File: src/rtl/hazard_pkg.sv
// Shared hazard-unit types: forward-select codes, matcher hit stages, stage record
// and the MIPS Tnew/Tuse classes used by the decoder.
package hazard_pkg;

   localparam logic [1:0] FWD_RF = 2'd0;
   localparam logic [1:0] FWD_M  = 2'd1;
   localparam logic [1:0] FWD_W  = 2'd2;

   typedef enum logic [1:0] {
      HIT_NONE = 2'd0,
      HIT_E    = 2'd1,
      HIT_M    = 2'd2,
      HIT_W    = 2'd3
   } hit_stage_t;

   localparam int REC_AW = 5;
   localparam int REC_TW = 2;

   typedef struct packed {
      logic              valid;
      logic [REC_AW-1:0] wa;
      logic [REC_TW-1:0] tnew;
   } stage_rec_t;

   localparam logic [REC_TW-1:0] TNEW_ALU    = 2'd1;
   localparam logic [REC_TW-1:0] TNEW_LOAD   = 2'd2;
   localparam logic [REC_TW-1:0] TUSE_BRANCH = 2'd0;
   localparam logic [REC_TW-1:0] TUSE_ALU    = 2'd1;
   localparam logic [REC_TW-1:0] TUSE_STORE  = 2'd2;

endpackage

File: src/rtl/hazard_scoreboard_fwd_src_match.sv
// Combinational priority matcher of one source address against the E/M/W writer
// records (index 0 = E, 1 = M, 2 = W); the youngest matching stage wins.
module fwd_src_match
   import hazard_pkg::*;
#(
   parameter int REG_AW = 5,
   parameter int TNEW_W = 2
) (
   input  logic [REG_AW-1:0]   addr,
   input  logic [2:0]          rec_valid,
   input  logic [3*REG_AW-1:0] rec_wa,
   input  logic [3*TNEW_W-1:0] rec_tnew,
   output hit_stage_t          hit_stage,
   output logic [TNEW_W-1:0]   hit_tnew
);

   logic [2:0] match;

   for (genvar k = 0; k < 3; k++) begin : g_cmp
      assign match[k] = rec_valid[k] && (rec_wa[k*REG_AW +: REG_AW] == addr) &&
                        (addr != {REG_AW{1'b0}});
   end

   always_comb begin
      hit_stage = HIT_NONE;
      hit_tnew  = {TNEW_W{1'b0}};
      if (match[0]) begin
         hit_stage = HIT_E;
         hit_tnew  = rec_tnew[0 +: TNEW_W];
      end else if (match[1]) begin
         hit_stage = HIT_M;
         hit_tnew  = rec_tnew[TNEW_W +: TNEW_W];
      end else if (match[2]) begin
         hit_stage = HIT_W;
         hit_tnew  = rec_tnew[2*TNEW_W +: TNEW_W];
      end else begin
         hit_stage = HIT_NONE;
         hit_tnew  = {TNEW_W{1'b0}};
      end
   end

endmodule

File: src/rtl/hazard_scoreboard.sv
// Hazard/forwarding scoreboard for the 5-stage MIPS core: E/M/W writer records,
// D/E forward selects, D stall and mult/div busy. Optional HAZARD_PERF_CNT_EN stall counter.
module hazard_scoreboard
   import hazard_pkg::*;
#(
   parameter int NUM_SRC     = 2,
   parameter int REG_AW      = 5,
   parameter int TNEW_W      = 2,
   parameter int MD_MULT_CYC = 5,
   parameter int MD_DIV_CYC  = 10
) (
   input  logic                        clk,
   input  logic                        reset,
   input  logic                        dec_valid,
   input  logic [REG_AW-1:0]           dec_wa,
   input  logic [TNEW_W-1:0]           dec_tnew,
   input  logic [NUM_SRC*REG_AW-1:0]   dec_src_addr,
   input  logic [NUM_SRC*TNEW_W-1:0]   dec_src_tuse,
   input  logic                        dec_md_use,
   input  logic                        e_md_start,
   input  logic                        e_md_div,
   output logic                        stall_d,
   output logic [NUM_SRC*2-1:0]        fwd_sel_d,
   output logic [NUM_SRC*2-1:0]        fwd_sel_e,
   output logic                        md_busy,
   output logic [31:0]                 perf_stall_cnt
);

   localparam int MD_MAX = (MD_DIV_CYC > MD_MULT_CYC) ? MD_DIV_CYC : MD_MULT_CYC;
   localparam int MD_W   = $clog2(MD_MAX + 1);

   function automatic logic [TNEW_W-1:0] tnew_age(input logic [TNEW_W-1:0] t);
      return (t != {TNEW_W{1'b0}}) ? t - {{(TNEW_W-1){1'b0}}, 1'b1} : {TNEW_W{1'b0}};
   endfunction

   // Records packed per stage: slot 0 = E, 1 = M, 2 = W
   logic [2:0]                rec_valid;
   logic [3*REG_AW-1:0]       rec_wa;
   logic [3*TNEW_W-1:0]       rec_tnew;
   logic [NUM_SRC*REG_AW-1:0] src_e;
   logic [MD_W-1:0]           md_cnt;

   logic                      e_load;
   logic [REG_AW-1:0]         e_wa;
   logic [TNEW_W-1:0]         e_tnew;
   logic [NUM_SRC-1:0]        data_hz;

   assign e_load = dec_valid && !stall_d;
   assign e_wa   = e_load ? dec_wa : {REG_AW{1'b0}};
   assign e_tnew = !e_load ? {TNEW_W{1'b0}} :
                   (dec_tnew == {TNEW_W{1'b0}}) ? {{(TNEW_W-1){1'b0}}, 1'b1} : dec_tnew;

   for (genvar i = 0; i < NUM_SRC; i++) begin : g_src
      hit_stage_t        hit_d, hit_e;
      logic [TNEW_W-1:0] tnew_d, tnew_e;

      fwd_src_match #(.REG_AW(REG_AW), .TNEW_W(TNEW_W)) u_match_d (
         .addr      (dec_src_addr[i*REG_AW +: REG_AW]),
         .rec_valid (rec_valid),
         .rec_wa    (rec_wa),
         .rec_tnew  (rec_tnew),
         .hit_stage (hit_d),
         .hit_tnew  (tnew_d)
      );

      // E-stage operands are already past E, so only M and W can supply them
      fwd_src_match #(.REG_AW(REG_AW), .TNEW_W(TNEW_W)) u_match_e (
         .addr      (src_e[i*REG_AW +: REG_AW]),
         .rec_valid ({rec_valid[2:1], 1'b0}),
         .rec_wa    (rec_wa),
         .rec_tnew  (rec_tnew),
         .hit_stage (hit_e),
         .hit_tnew  (tnew_e)
      );

      assign data_hz[i] = (hit_d != HIT_NONE) && (tnew_d > dec_src_tuse[i*TNEW_W +: TNEW_W]);
      assign fwd_sel_d[2*i +: 2] = ((hit_d == HIT_M) && (tnew_d == {TNEW_W{1'b0}})) ? FWD_M :
                                   (hit_d == HIT_W) ? FWD_W : FWD_RF;
      assign fwd_sel_e[2*i +: 2] = ((hit_e == HIT_M) && (tnew_e == {TNEW_W{1'b0}})) ? FWD_M :
                                   (hit_e == HIT_W) ? FWD_W : FWD_RF;
   end

   assign md_busy = (md_cnt != {MD_W{1'b0}});
   assign stall_d = (|data_hz) || (dec_md_use && (md_busy || e_md_start));

   always_ff @(posedge clk or posedge reset) begin
      if (reset) begin
         rec_valid <= 3'b000;
         rec_wa    <= {(3*REG_AW){1'b0}};
         rec_tnew  <= {(3*TNEW_W){1'b0}};
         src_e     <= {(NUM_SRC*REG_AW){1'b0}};
      end else begin
         rec_valid <= {rec_valid[1], rec_valid[0], e_load};
         rec_wa    <= {rec_wa[REG_AW +: REG_AW], rec_wa[0 +: REG_AW], e_wa};
         rec_tnew  <= {tnew_age(rec_tnew[TNEW_W +: TNEW_W]), tnew_age(rec_tnew[0 +: TNEW_W]), e_tnew};
         src_e     <= e_load ? dec_src_addr : {(NUM_SRC*REG_AW){1'b0}};
      end
   end

   // A new start always reloads, even over a running operation
   always_ff @(posedge clk or posedge reset) begin
      if (reset) begin
         md_cnt <= {MD_W{1'b0}};
      end else if (e_md_start) begin
         md_cnt <= e_md_div ? MD_W'(MD_DIV_CYC) : MD_W'(MD_MULT_CYC);
      end else if (md_busy) begin
         md_cnt <= md_cnt - {{(MD_W-1){1'b0}}, 1'b1};
      end else begin
         md_cnt <= md_cnt;
      end
   end

`ifdef HAZARD_PERF_CNT_EN
   always_ff @(posedge clk or posedge reset) begin
      if (reset) begin
         perf_stall_cnt <= 32'd0;
      end else if (stall_d && (perf_stall_cnt != 32'hFFFF_FFFF)) begin
         perf_stall_cnt <= perf_stall_cnt + 32'd1;
      end else begin
         perf_stall_cnt <= perf_stall_cnt;
      end
   end
`else
   assign perf_stall_cnt = 32'd0;
`endif

endmodule
File: config.mk
export PLATFORM = ihp-sg13g2
export DESIGN_NAME = hazard_scoreboard
export DESIGN_NICKNAME = d
export VERILOG_FILES = /design/src/rtl/hazard_pkg.sv /design/src/rtl/hazard_scoreboard_fwd_src_match.sv /design/src/rtl/hazard_scoreboard.sv
export SDC_FILE = /design/constraint.sdc
export NUM_CORES = 1
export LEC_CHECK = 0
export ABC_AREA = 1
export BUFFER_PORTS_ARGS = -buffer_cell sg13g2_buf_2
export CORE_MARGIN = 20
export CORE_UTILIZATION = 55
export CTS_CLUSTER_DIAMETER = 120
export DETAILED_ROUTE_END_ITERATION = 6
export PLACE_DENSITY = 0.9
export SETUP_SLACK_MARGIN = 0.05
export SLEW_MARGIN = 20
export SYNTH_ARGS = -nofsm -noshare
export SYNTH_HDL_FRONTEND = slang
export SYNTH_SLANG_ARGS = --single-unit
File: constraint.sdc
create_clock -name clk -period 1.8 [get_ports clk]
set_input_delay 0.27 -clock clk [delete_from_list [all_inputs] [get_ports clk]]
set_output_delay 0.27 -clock clk [all_outputs]
set_load 0.1 [all_outputs]
==> impl_metrics.tcl, run 1 <==
set metrics [dict create \
    synth-main-ff-cell "dfrbpq_1" \
    clock_latency_ns 0.23 \
    clk_pin_slew_ns 0.04 \
    die_w_microns 133 \
    grt_start_max_net_pins 9 \
    drt_iter0_drc 171 \
    post_synth.cell_area_avg_sq_um 13.1 \
    drtAntennaViolNets 0 \
    status "finished, final reports clean" \
    cp.arrival_ns 1.45 \
    endpoint_kind "output pin" \
    numCtsBuffers 9 \
    power.density_cell_area_mw_per_mm2 365 \
    groute.usage.overall_pct 7.71 \
    critPathMaxFanout 6 \
    ys_seq_elements 38 \
    dieHeight_microns 133 \
    mappedNetlistArea_sq_mm 0.00473 \
    n_antenna_cell 0 \
    tns_ns 0 \
    power_uw 2010 \
    leakagePower_uw 0.187 \
    cts_sinks 38 \
    worstSetupPathType "register to output pin" \
    vias 2375 \
    relSlewSlack_pct 88.8 \
    grt_pass1_wl_microns 14800 \
    totalWireLength_microns 10100 \
    drv_fanout 0 \
    syn_inst 362 \
    dieArea_sq_mm 0.0176 \
    worstHoldPathType "input port to register" \
    cp-start-kind "register" \
    fin_cells 432 \
    start_util_pct 59.1 \
    skew_ns 0.00826 \
    first_global_vias 2206 \
    dp_hpwl_microns 7830 \
    nets 459 \
    ys_seq_area_share_pct 39.3 \
    max_slew.worst_pin.slew_ns 0.281 \
    yosysTopAreaCellShare_pct 39.3 \
    drc 0 \
    cap_viol_max_count 0 \
    portBuffers 36 \
    routabilityCongestion 0.525 \
    area_growth_pct 16.2 \
    synth_area_leaders "dfrbpq_1 (39%), nand2_1 (12%), xnor2_1 (6.4%)" \
    antenna_found_initial 0 \
    critPathRequiredTime_ns 1.53 \
    wire_per_inst_microns 23.3 \
    taps 0 \
    rows 23 \
    clockRootBuffer "buf_4" \
    cts_tree "done" \
    slew_viol_final 0 \
    htreeDepth 3 \
    core_area_sq_mm 0.00801 \
    yosysTopAreaCell "dfrbpq_1" \
    ir_worst_vdd_uv 4050 \
    ys_types 27 \
    synth_most_common_cell "nand2_1" \
    final-setup-viol-count 0 \
    place_inst 406 \
    timing.final.crit_share_pct 95.7 \
    hold_viol_final 0 \
    period_needed_ns 1.72 \
    via_per_inst 5.50 \
    post_route_cells_drive_above_1_share_pct 28.7 \
    yosys-top-cells-count "nand2_1 (79), inv_1 (39), dfrbpq_1 (38)" \
    grt_overflow 0 \
    rsz0062_at_grt "yes" \
    cts_buffer_depth 2 \
    ys_warn_count 1 \
    pin_count 69 \
    drtPass1Iterations 4 \
    max_freq_ghz 0.580 \
]
worst paths after layout:
| check | depth (start not counted) | from | slack (ns) | to |
|---|---|---|---|---|
| worst max-delay path | 15 | rec_wa[8]$_DFF_PP0_ | 0.08 | stall_d |
| worst min-delay path | 2 | dec_wa[3] | 0.19 | rec_wa[3]$_DFF_PP0_ |
| worst max register to register | 16 | rec_wa[8]$_DFF_PP0_ | 0.18 | rec_wa[0]$_DFF_PP0_ |
| worst min register to register | 0 | rec_wa[2]$_DFF_PP0_ | 0.22 | rec_wa[7]$_DFF_PP0_ |
| max in group asynchronous | 4 | reset | 0.95 | rec_wa[14]$_DFF_PP0_ |
| min in group asynchronous | 2 | reset | 0.32 | rec_wa[7]$_DFF_PP0_ |
sequential cells by signal (all words and copies together) (netlist names):
signal,flops
md_cnt,4
rec_valid,3
rec_wa,15
rec_tnew,6
src_e,10
placed cells by master, fill, tap and decap left out:
cell type  instances
a21oi_1            7
a21oi_2            1
a221oi_1           1
a22oi_1            4
and3_1             2
buf_1             25
buf_2             35
buf_4             10
buf_8              3
dfrbpq_1          23
dfrbpq_2          15
inv_1             40
inv_2              6
nand2_1           72
nand2_2           15
nand2b_1           5
nand2b_2           1
nand3_1           19
nand4_1            1
nor2_1            25
nor2_2            19
nor2b_1           13
nor2b_2           12
nor3_1             1
nor3_2             3
nor4_1             3
nor4_2             4
o21ai_1            6
tielo             32
xnor2_1           21
xor2_1             8
final cells by class:
cell class | instances | area, sq um
inverter | 44 | 250
tie | 32 | 232
timing repair buffer | 64 | 584
clock inverter | 2 | 10.9
multi-input combinational | 243 | 2400
clock buffer | 9 | 131
fill | 393 | 2510
sequential | 38 | 1890
critical path, cell delays in order (launching register included):
cell and delay [ns]:
dfrbpq_2 0.22, buf_1 0.08, nand2_1 0.05, nand2_1 0.07, nor2_1 0.06, nand2_1 0.06, nor2_2 0.13, nand2_2 0.08
nor2_1 0.08, nor2_2 0.05, nand2_2 0.05, nand2b_2 0.06, nand2_2 0.04, nor2_2 0.04, nand2_2 0.04, buf_8 0.11
per-layer routing:
| layer | global-route usage (%) | wire length [microns] | vias to the layer above |
|---|---|---|---|
| Metal5 | 0 | 28 | - |
| Metal4 | 0.134 | 541 | 6 |
| Metal3 | 11.4 | 4020 | 113 |
| Metal2 | 20.5 | 5490 | 1031 |
| Metal1 | - | - | 1225 |
repair_timing:
| item | 4_1_cts | 5_1_grt |
|---|---|---|
| hold buffers | 0 | 0 |
| setup endpoints to repair | 3 | 20 |
| gates resized for setup | 16 | 24 |
| setup buffers | 5 | 10 |
| pin swaps | 2 | 11 |
| hold endpoints to repair | 0 | 0 |
per-stage QoR:
step	instance area, sq um	utilization (%)	hold WS [ns]	setup WS [ns]
global placement	5090	63.5	0.212	0.0622
detailed placement	5090	63.5	0.225	-0.0118
CTS	5310	66.3	0.181	0.0529
global route	5500	68.6	0.164	-0.0389
finish	5500	68.6	0.189	0.0767
floorplan	5010	-	0.203	0.0907
kinds of logic (layout without fill, tap and decap cells):
group	Yosys count	in the layout	synth area share, %
buf+inv	80	119	12.4
flops	38	38	39.3
other cells	1	32	0.153
compound gates	19	19	3.91
simple gates	195	195	35.3
xor+xnor	29	29	8.89
power by group:
group | internal (uW) | switching, uW | total (uW)
clock network | 186 | 198 | 384
logic | 109 | 284 | 392
registers | 1200 | 33.7 | 1230
total | 1490 | 515 | 2010
Note: power is estimated with default switching activity, not from simulation.
==> run 2, diff against run 1 <==
--- a/config.mk
+++ b/config.mk
@@ -11,6 +11,7 @@
 export CORE_UTILIZATION = 55
 export CTS_CLUSTER_DIAMETER = 120
 export DETAILED_ROUTE_END_ITERATION = 6
+export MAX_ROUTING_LAYER = Metal4
 export PLACE_DENSITY = 0.9
 export SETUP_SLACK_MARGIN = 0.05
 export SLEW_MARGIN = 20
==> run 2 against run 1 <==
Register-to-register slack hardly changed. Global-route usage is 3.0 points higher. Clock skew is 0.00070 ns higher. Total power hardly changed. Cell area stayed put. Count of clock-buffer cells in the layout stayed put. Flip-flop and latch count stayed put. Non-clock buffer count stayed put. Combinational power hardly changed.
==> impl_metrics.tcl, run 2 (same netlist as run 1, synthesis figures left out) <==
set metrics [dict create \
    critPathMaxFanout 6 \
    drc 0 \
    clock_latency_ns 0.24 \
    largest_register_ffs 15 \
    power.density_cell_area_mw_per_mm2 365 \
    drv_fanout 0 \
    startpoint "rec_wa[8]$_DFF_PP0_" \
    numCtsBuffers 9 \
    dp_hpwl_microns 7830 \
    dieHeight_microns 133 \
    multi_input_area_sq_mm 0.00240 \
    clk_pin_slew_ns 0.04 \
    regMostFlops "rec_wa" \
    tns_ns 0 \
    timing.final.crit_share_pct 95.7 \
    fin_cells 432 \
    final_common_cell "nand2_1" \
    final-setup-viol-count 0 \
    start_util_pct 59.1 \
    fin_area_sq_mm 0.00550 \
    slew_viol_final 0 \
    grt_overflow 0 \
    rows 23 \
    pin_count 69 \
    wire_per_inst_microns 23.3 \
    wl_metal4_microns 627 \
    grt_start_max_net_pins 9 \
    r2r-start "rec_wa[8]$_DFF_PP0_" \
    layout_common_cells "nand2_1 (72), inv_1 (40), buf_2 (35), tielo (32)" \
    via_per_inst 5.40 \
    cp.arrival_ns 1.45 \
    vias 2334 \
    rsz0062_at_grt "yes" \
    utilization_pct 68.6 \
    hp-start "dec_wa[3]" \
    dpl_cell_area_sq_mm 0.00509 \
    max_slew.worst_pin.slew_ns 0.248 \
    die_w_microns 133 \
    portBuffers 36 \
    antenna_found_initial 0 \
    max_freq_ghz 0.580 \
    cts_sinks 38 \
    whs_ns 0.186 \
    n_fill_cell 393 \
    relSlewSlack_pct 90.1 \
    r2r_cells 16 \
    dieArea_sq_mm 0.0176 \
    period_needed_ns 1.72 \
    post_route_cells_drive_above_1_share_pct 28.7 \
    grt_pass1_wl_microns 14800 \
    groute.usage.overall_pct 10.7 \
    cts_hold_buf 0 \
    critPathRequiredTime_ns 1.53 \
    routedLengthmetal2_microns 5350 \
    n_antenna_cell 0 \
    worstHoldPathType "input port to register" \
    core_area_sq_mm 0.00801 \
    cts_tree "done" \
    ir_worst_vdd_uv 4050 \
    drtAntennaViolNets 0 \
    nets 459 \
    worstSetupPathType "register to output pin" \
    drtPass1Iterations 4 \
    drt_iter0_drc 158 \
    htreeDepth 3 \
    status "finished, final reports clean" \
    taps 0 \
    clockRootBuffer "buf_4" \
    hold_viol_final 0 \
    dr_wl_metal3_microns 4090 \
    cts_buffer_depth 2 \
    area_growth_pct 16.2 \
    place_inst 406 \
    cp-start-kind "register" \
    endpoint_kind "output pin" \
    skew_ns 0.00896 \
    cap_viol_max_count 0 \
    final-seq-area_sq_mm 0.00189 \
    leakagePower_uw 0.187 \
    totalWireLength_microns 10100 \
    first_global_vias 2215 \
    routabilityCongestion 0.651 \
    min_delay_path_depth 2 \
    top_regs "rec_wa x15, src_e x10, rec_tnew x6" \
]
run 2: cell counts in the layout (fill, tap and decap cells not counted):
No cell type changed its count.
run 2: path summary, 6_finish.rpt:
path | to | slack, ns
setup / recovery | stall_d | 0.08
max in group asynchronous | rec_wa[12]$_DFF_PP0_ | 0.95
min in group asynchronous | rec_wa[7]$_DFF_PP0_ | 0.32
setup reg to reg | rec_wa[0]$_DFF_PP0_ | 0.18
hold reg to reg | rec_wa[7]$_DFF_PP0_ | 0.22
hold / removal | rec_wa[3]$_DFF_PP0_ | 0.19
run 2: report_power, final:
| group | internal (uW) | switching (uW) |
|---|---|---|
| clock | 186 | 200 |
| combinational | 109 | 283 |
| sequential | 1200 | 33.3 |
| total | 1490 | 516 |
run 2: cell type report:
cell class	count	share of cell area [%]
Multi-Input combinational cell	243	43.7
Sequential cell	38	34.3
Timing Repair Buffer	64	10.6
Inverter	44	4.55
Tie cell	32	4.22
Clock buffer	9	2.38
Clock inverter	2	0.198
run 2: metal layers:
layer | up-vias | global-route usage, % | share of wire (%)
Metal4 | 0 | 0.134 | 6.2
Metal3 | 101 | 11.4 | 41
Metal2 | 1008 | 20.5 | 53
Metal5 | - | - | 0
Metal1 | 1225 | - | -
run 2: per-stage QoR:
stage / total power (uW) / setup WS, ns
finish: 2010 / 0.0769
global route: 2080 / -0.0389
CTS: 2000 / 0.0529
detailed placement: 1610 / -0.0118
global placement: 1590 / 0.0622
floorplan: 1550 / 0.0907
run 2: repair_timing:
item | in CTS | in global routing
pin swaps | 2 | 11
setup endpoints to repair | 3 | 20
setup buffers | 5 | 10
hold endpoints to repair | 0 | 0
gates resized for setup | 16 | 24
run 2: worst max-delay path, cell delays in order, from the launching register on:
cell and delay (ns):
dfrbpq_2 0.22, buf_1 0.08, nand2_1 0.05, nand2_1 0.07, nor2_1 0.06, nand2_1 0.06, nor2_2 0.13, nand2_2 0.08
nor2_1 0.08, nor2_2 0.05, nand2_2 0.05, nand2b_2 0.06, nand2_2 0.04, nor2_2 0.04, nand2_2 0.04, buf_8 0.11
==> run 3, diff against run 2 <==
--- a/config.mk
+++ b/config.mk
@@ -6,7 +6,7 @@
 export NUM_CORES = 1
 export LEC_CHECK = 0
 export ABC_AREA = 1
-export BUFFER_PORTS_ARGS = -buffer_cell sg13g2_buf_2
+export BUFFER_PORTS_ARGS = -buffer_cell sg13g2_buf_4
 export CORE_MARGIN = 20
 export CORE_UTILIZATION = 55
 export CTS_CLUSTER_DIAMETER = 120
==> run 3 against run 2 <==
Register-to-register slack worse by 0.04 ns. Global-route usage is 0.30 points lower. Final cell count is 0.23% higher. Combinational power is 3% higher. First-iteration DRC count is 20% lower. Clock power is 5% lower. Largest cell class unchanged. Via count is 0.30% higher. Hold slack better by 0.0095 ns. Cell area is 2.5% higher. Critical endpoint unchanged. Clock skew is 0.0025 ns lower.
==> impl_metrics.tcl, run 3 (same netlist as run 1, synthesis figures left out) <==
set metrics [dict create \
    power.clock.fraction_pct 18.4 \
    taps 0 \
    cpPeakStageDelay_ns 0.21 \
    routabilityCongestion 0.647 \
    via_per_inst 5.41 \
    final_common_cell "nand2_1" \
    power.density_cell_area_mw_per_mm2 355 \
    cts_tree "done" \
    portBuffers 36 \
    crit_chain "buf_1 -> xor2_1 -> nor2_1 -> nand2_1 -> nor2_2 -> nor2_1 -> nand3_1 -> nand2_2 -> nand2b_2 -> nand2_2 -> nor2_2 -> nand2_2 -> buf_8" \
    swShare_pct 24.8 \
    core_area_sq_mm 0.00801 \
    power_uw 2000 \
    largest_register_ffs 15 \
    htreeDepth 3 \
    dp_hpwl_microns 7900 \
    rsz0062_at_grt "yes" \
    dieArea_sq_mm 0.0176 \
    fin_area_sq_mm 0.00564 \
    max_slew.worst_pin.slew_ns 0.277 \
    fin_cells 433 \
    slowest_stage "dfrbpq_2" \
    die_w_microns 133 \
    groute.usage.overall_pct 10.4 \
    period_needed_ns 1.75 \
    relSlewSlack_pct 88.9 \
    vias 2341 \
    ir_worst_vdd_uv 3620 \
    layout_common_cells "nand2_1 (76), buf_4 (45), inv_1 (38), tielo (32), nor2_1 (31)" \
    fin_ws_ns 0.0546 \
    post-place-ws_ns 0.0964 \
    combPwrFrac_pct 20.2 \
    cts_buffer_depth 2 \
    post_route_cells_drive_above_1_share_pct 26.8 \
    n_antenna_cell 0 \
    endpoint_kind "output pin" \
    dpl_cell_area_sq_mm 0.00528 \
    nets 460 \
    drv_fanout 0 \
    cp-start-kind "register" \
    area_growth_pct 19.1 \
    wire_per_inst_microns 22.5 \
    worstHoldPathType "input port to register" \
    regMostFlops "rec_wa" \
    cap_viol_max_count 0 \
    clockRootBuffer "buf_4" \
    dieHeight_microns 133 \
    drt_iter0_drc 126 \
    cts_sinks 38 \
    p_int_uw 1510 \
    slew_viol_final 0 \
    p_sw_uw 496 \
    cp_common_cell "nand2_2" \
    place_inst 404 \
    rows 23 \
    first_global_vias 2242 \
    antenna_found_initial 0 \
    status "finished, final reports clean" \
    top_regs "rec_wa x15, src_e x10, rec_tnew x6" \
    start_util_pct 59.1 \
    numCtsBuffers 9 \
    cp.arrival_ns 1.48 \
    final-setup-viol-count 0 \
    grt_pass1_wl_microns 14500 \
    drc 0 \
    seqPwrFrac_pct 61.4 \
    clk_pin_slew_ns 0.04 \
    whs_ns 0.196 \
    totalWireLength_microns 9730 \
    grt_start_max_net_pins 9 \
    critPathMaxFanout 5 \
    drtPass1Iterations 4 \
    critPathRequiredTime_ns 1.53 \
    grt_overflow 0 \
    max_freq_ghz 0.573 \
    worstSetupPathType "register to output pin" \
    hold_viol_final 0 \
    timing.final.crit_share_pct 97.0 \
    leakagePower_uw 0.181 \
    drtAntennaViolNets 0 \
    skew_ns 0.00645 \
    pin_count 69 \
    clock_latency_ns 0.22 \
]
-- run 3: changes by cell type in the layout (fill, tap and decap cells not counted), sizes merged --
| cell | previous run | this run |
|---|---|---|
| buf | 73 | 74 |
-- run 3: power groups by stage --
stage	Clock [uW]	Sequential, uW	Combinational [uW]
floorplan	0	1230	324
global placement	0	1240	377
detailed placement	0	1240	383
CTS	372	1230	388
global route	401	1230	431
finish	369	1230	404
-- run 3: worst max-delay path: cells and delay by family (launching register included) --
family	cells	cell delay [ns]
buffers and inverters	2	0.21
xor gates and xnor gates	1	0.11
and+or+nand+nor	10	0.72
DFF	1	0.21
-- run 3: final cells by class --
| cell class | count | area [sq um] |
|---|---|---|
| fillers | 398 | 2370 |
| multi-input cells | 243 | 2370 |
| flip-flops and latches | 38 | 1890 |
| repair buffers | 65 | 753 |
| inverters | 44 | 258 |
| tie cells | 32 | 232 |
| clock buffers | 9 | 131 |
| clock inverters | 2 | 10.9 |
-- run 3: layer usage --
metal / up-vias / wire [microns] / global-route usage [%]
Metal4: 0 / 497 / 0.161
Metal5: - / 0 / -
Metal2: 1030 / 5290 / 19.7
Metal1: 1227 / - / -
Metal3: 84 / 3940 / 11.2
-- run 3: worst paths after layout --
| path | startpoint | end | slack [ns] | depth (start not counted) |
|---|---|---|---|---|
| hold / removal | dec_wa[4] | rec_wa[4]$_DFF_PP0_ | 0.20 | 2 |
| hold reg to reg | rec_valid[0]$_DFF_PP0_ | rec_valid[1]$_DFF_PP0_ | 0.23 | 0 |
| setup / recovery | rec_wa[5]$_DFF_PP0_ | stall_d | 0.05 | 13 |
| min in group asynchronous | reset | rec_wa[8]$_DFF_PP0_ | 0.47 | 3 |
| setup reg to reg | rec_wa[5]$_DFF_PP0_ | src_e[0]$_DFF_PP0_ | 0.14 | 14 |
| max in group asynchronous | reset | rec_wa[3]$_DFF_PP0_ | 0.99 | 4 |
-- run 3: through the flow --
step / setup TNS [ns] / utilization, %
3_5_place_dp: 0 / 65.9
5_1_grt: -0.0698 / 70.4
4_1_cts: 0 / 68.4
6_report: 0 / 70.4
2_1_floorplan: 0 / -
3_3_place_gp: 0 / 65.9
-- run 3: repair_timing --
item | 4_1_cts | 5_1_grt
resized for setup | 13 | 16
setup buffers | 4 | 14
hold buffers | 0 | 0
pin swaps | 2 | 5
endpoints found under the setup margin | 1 | 19
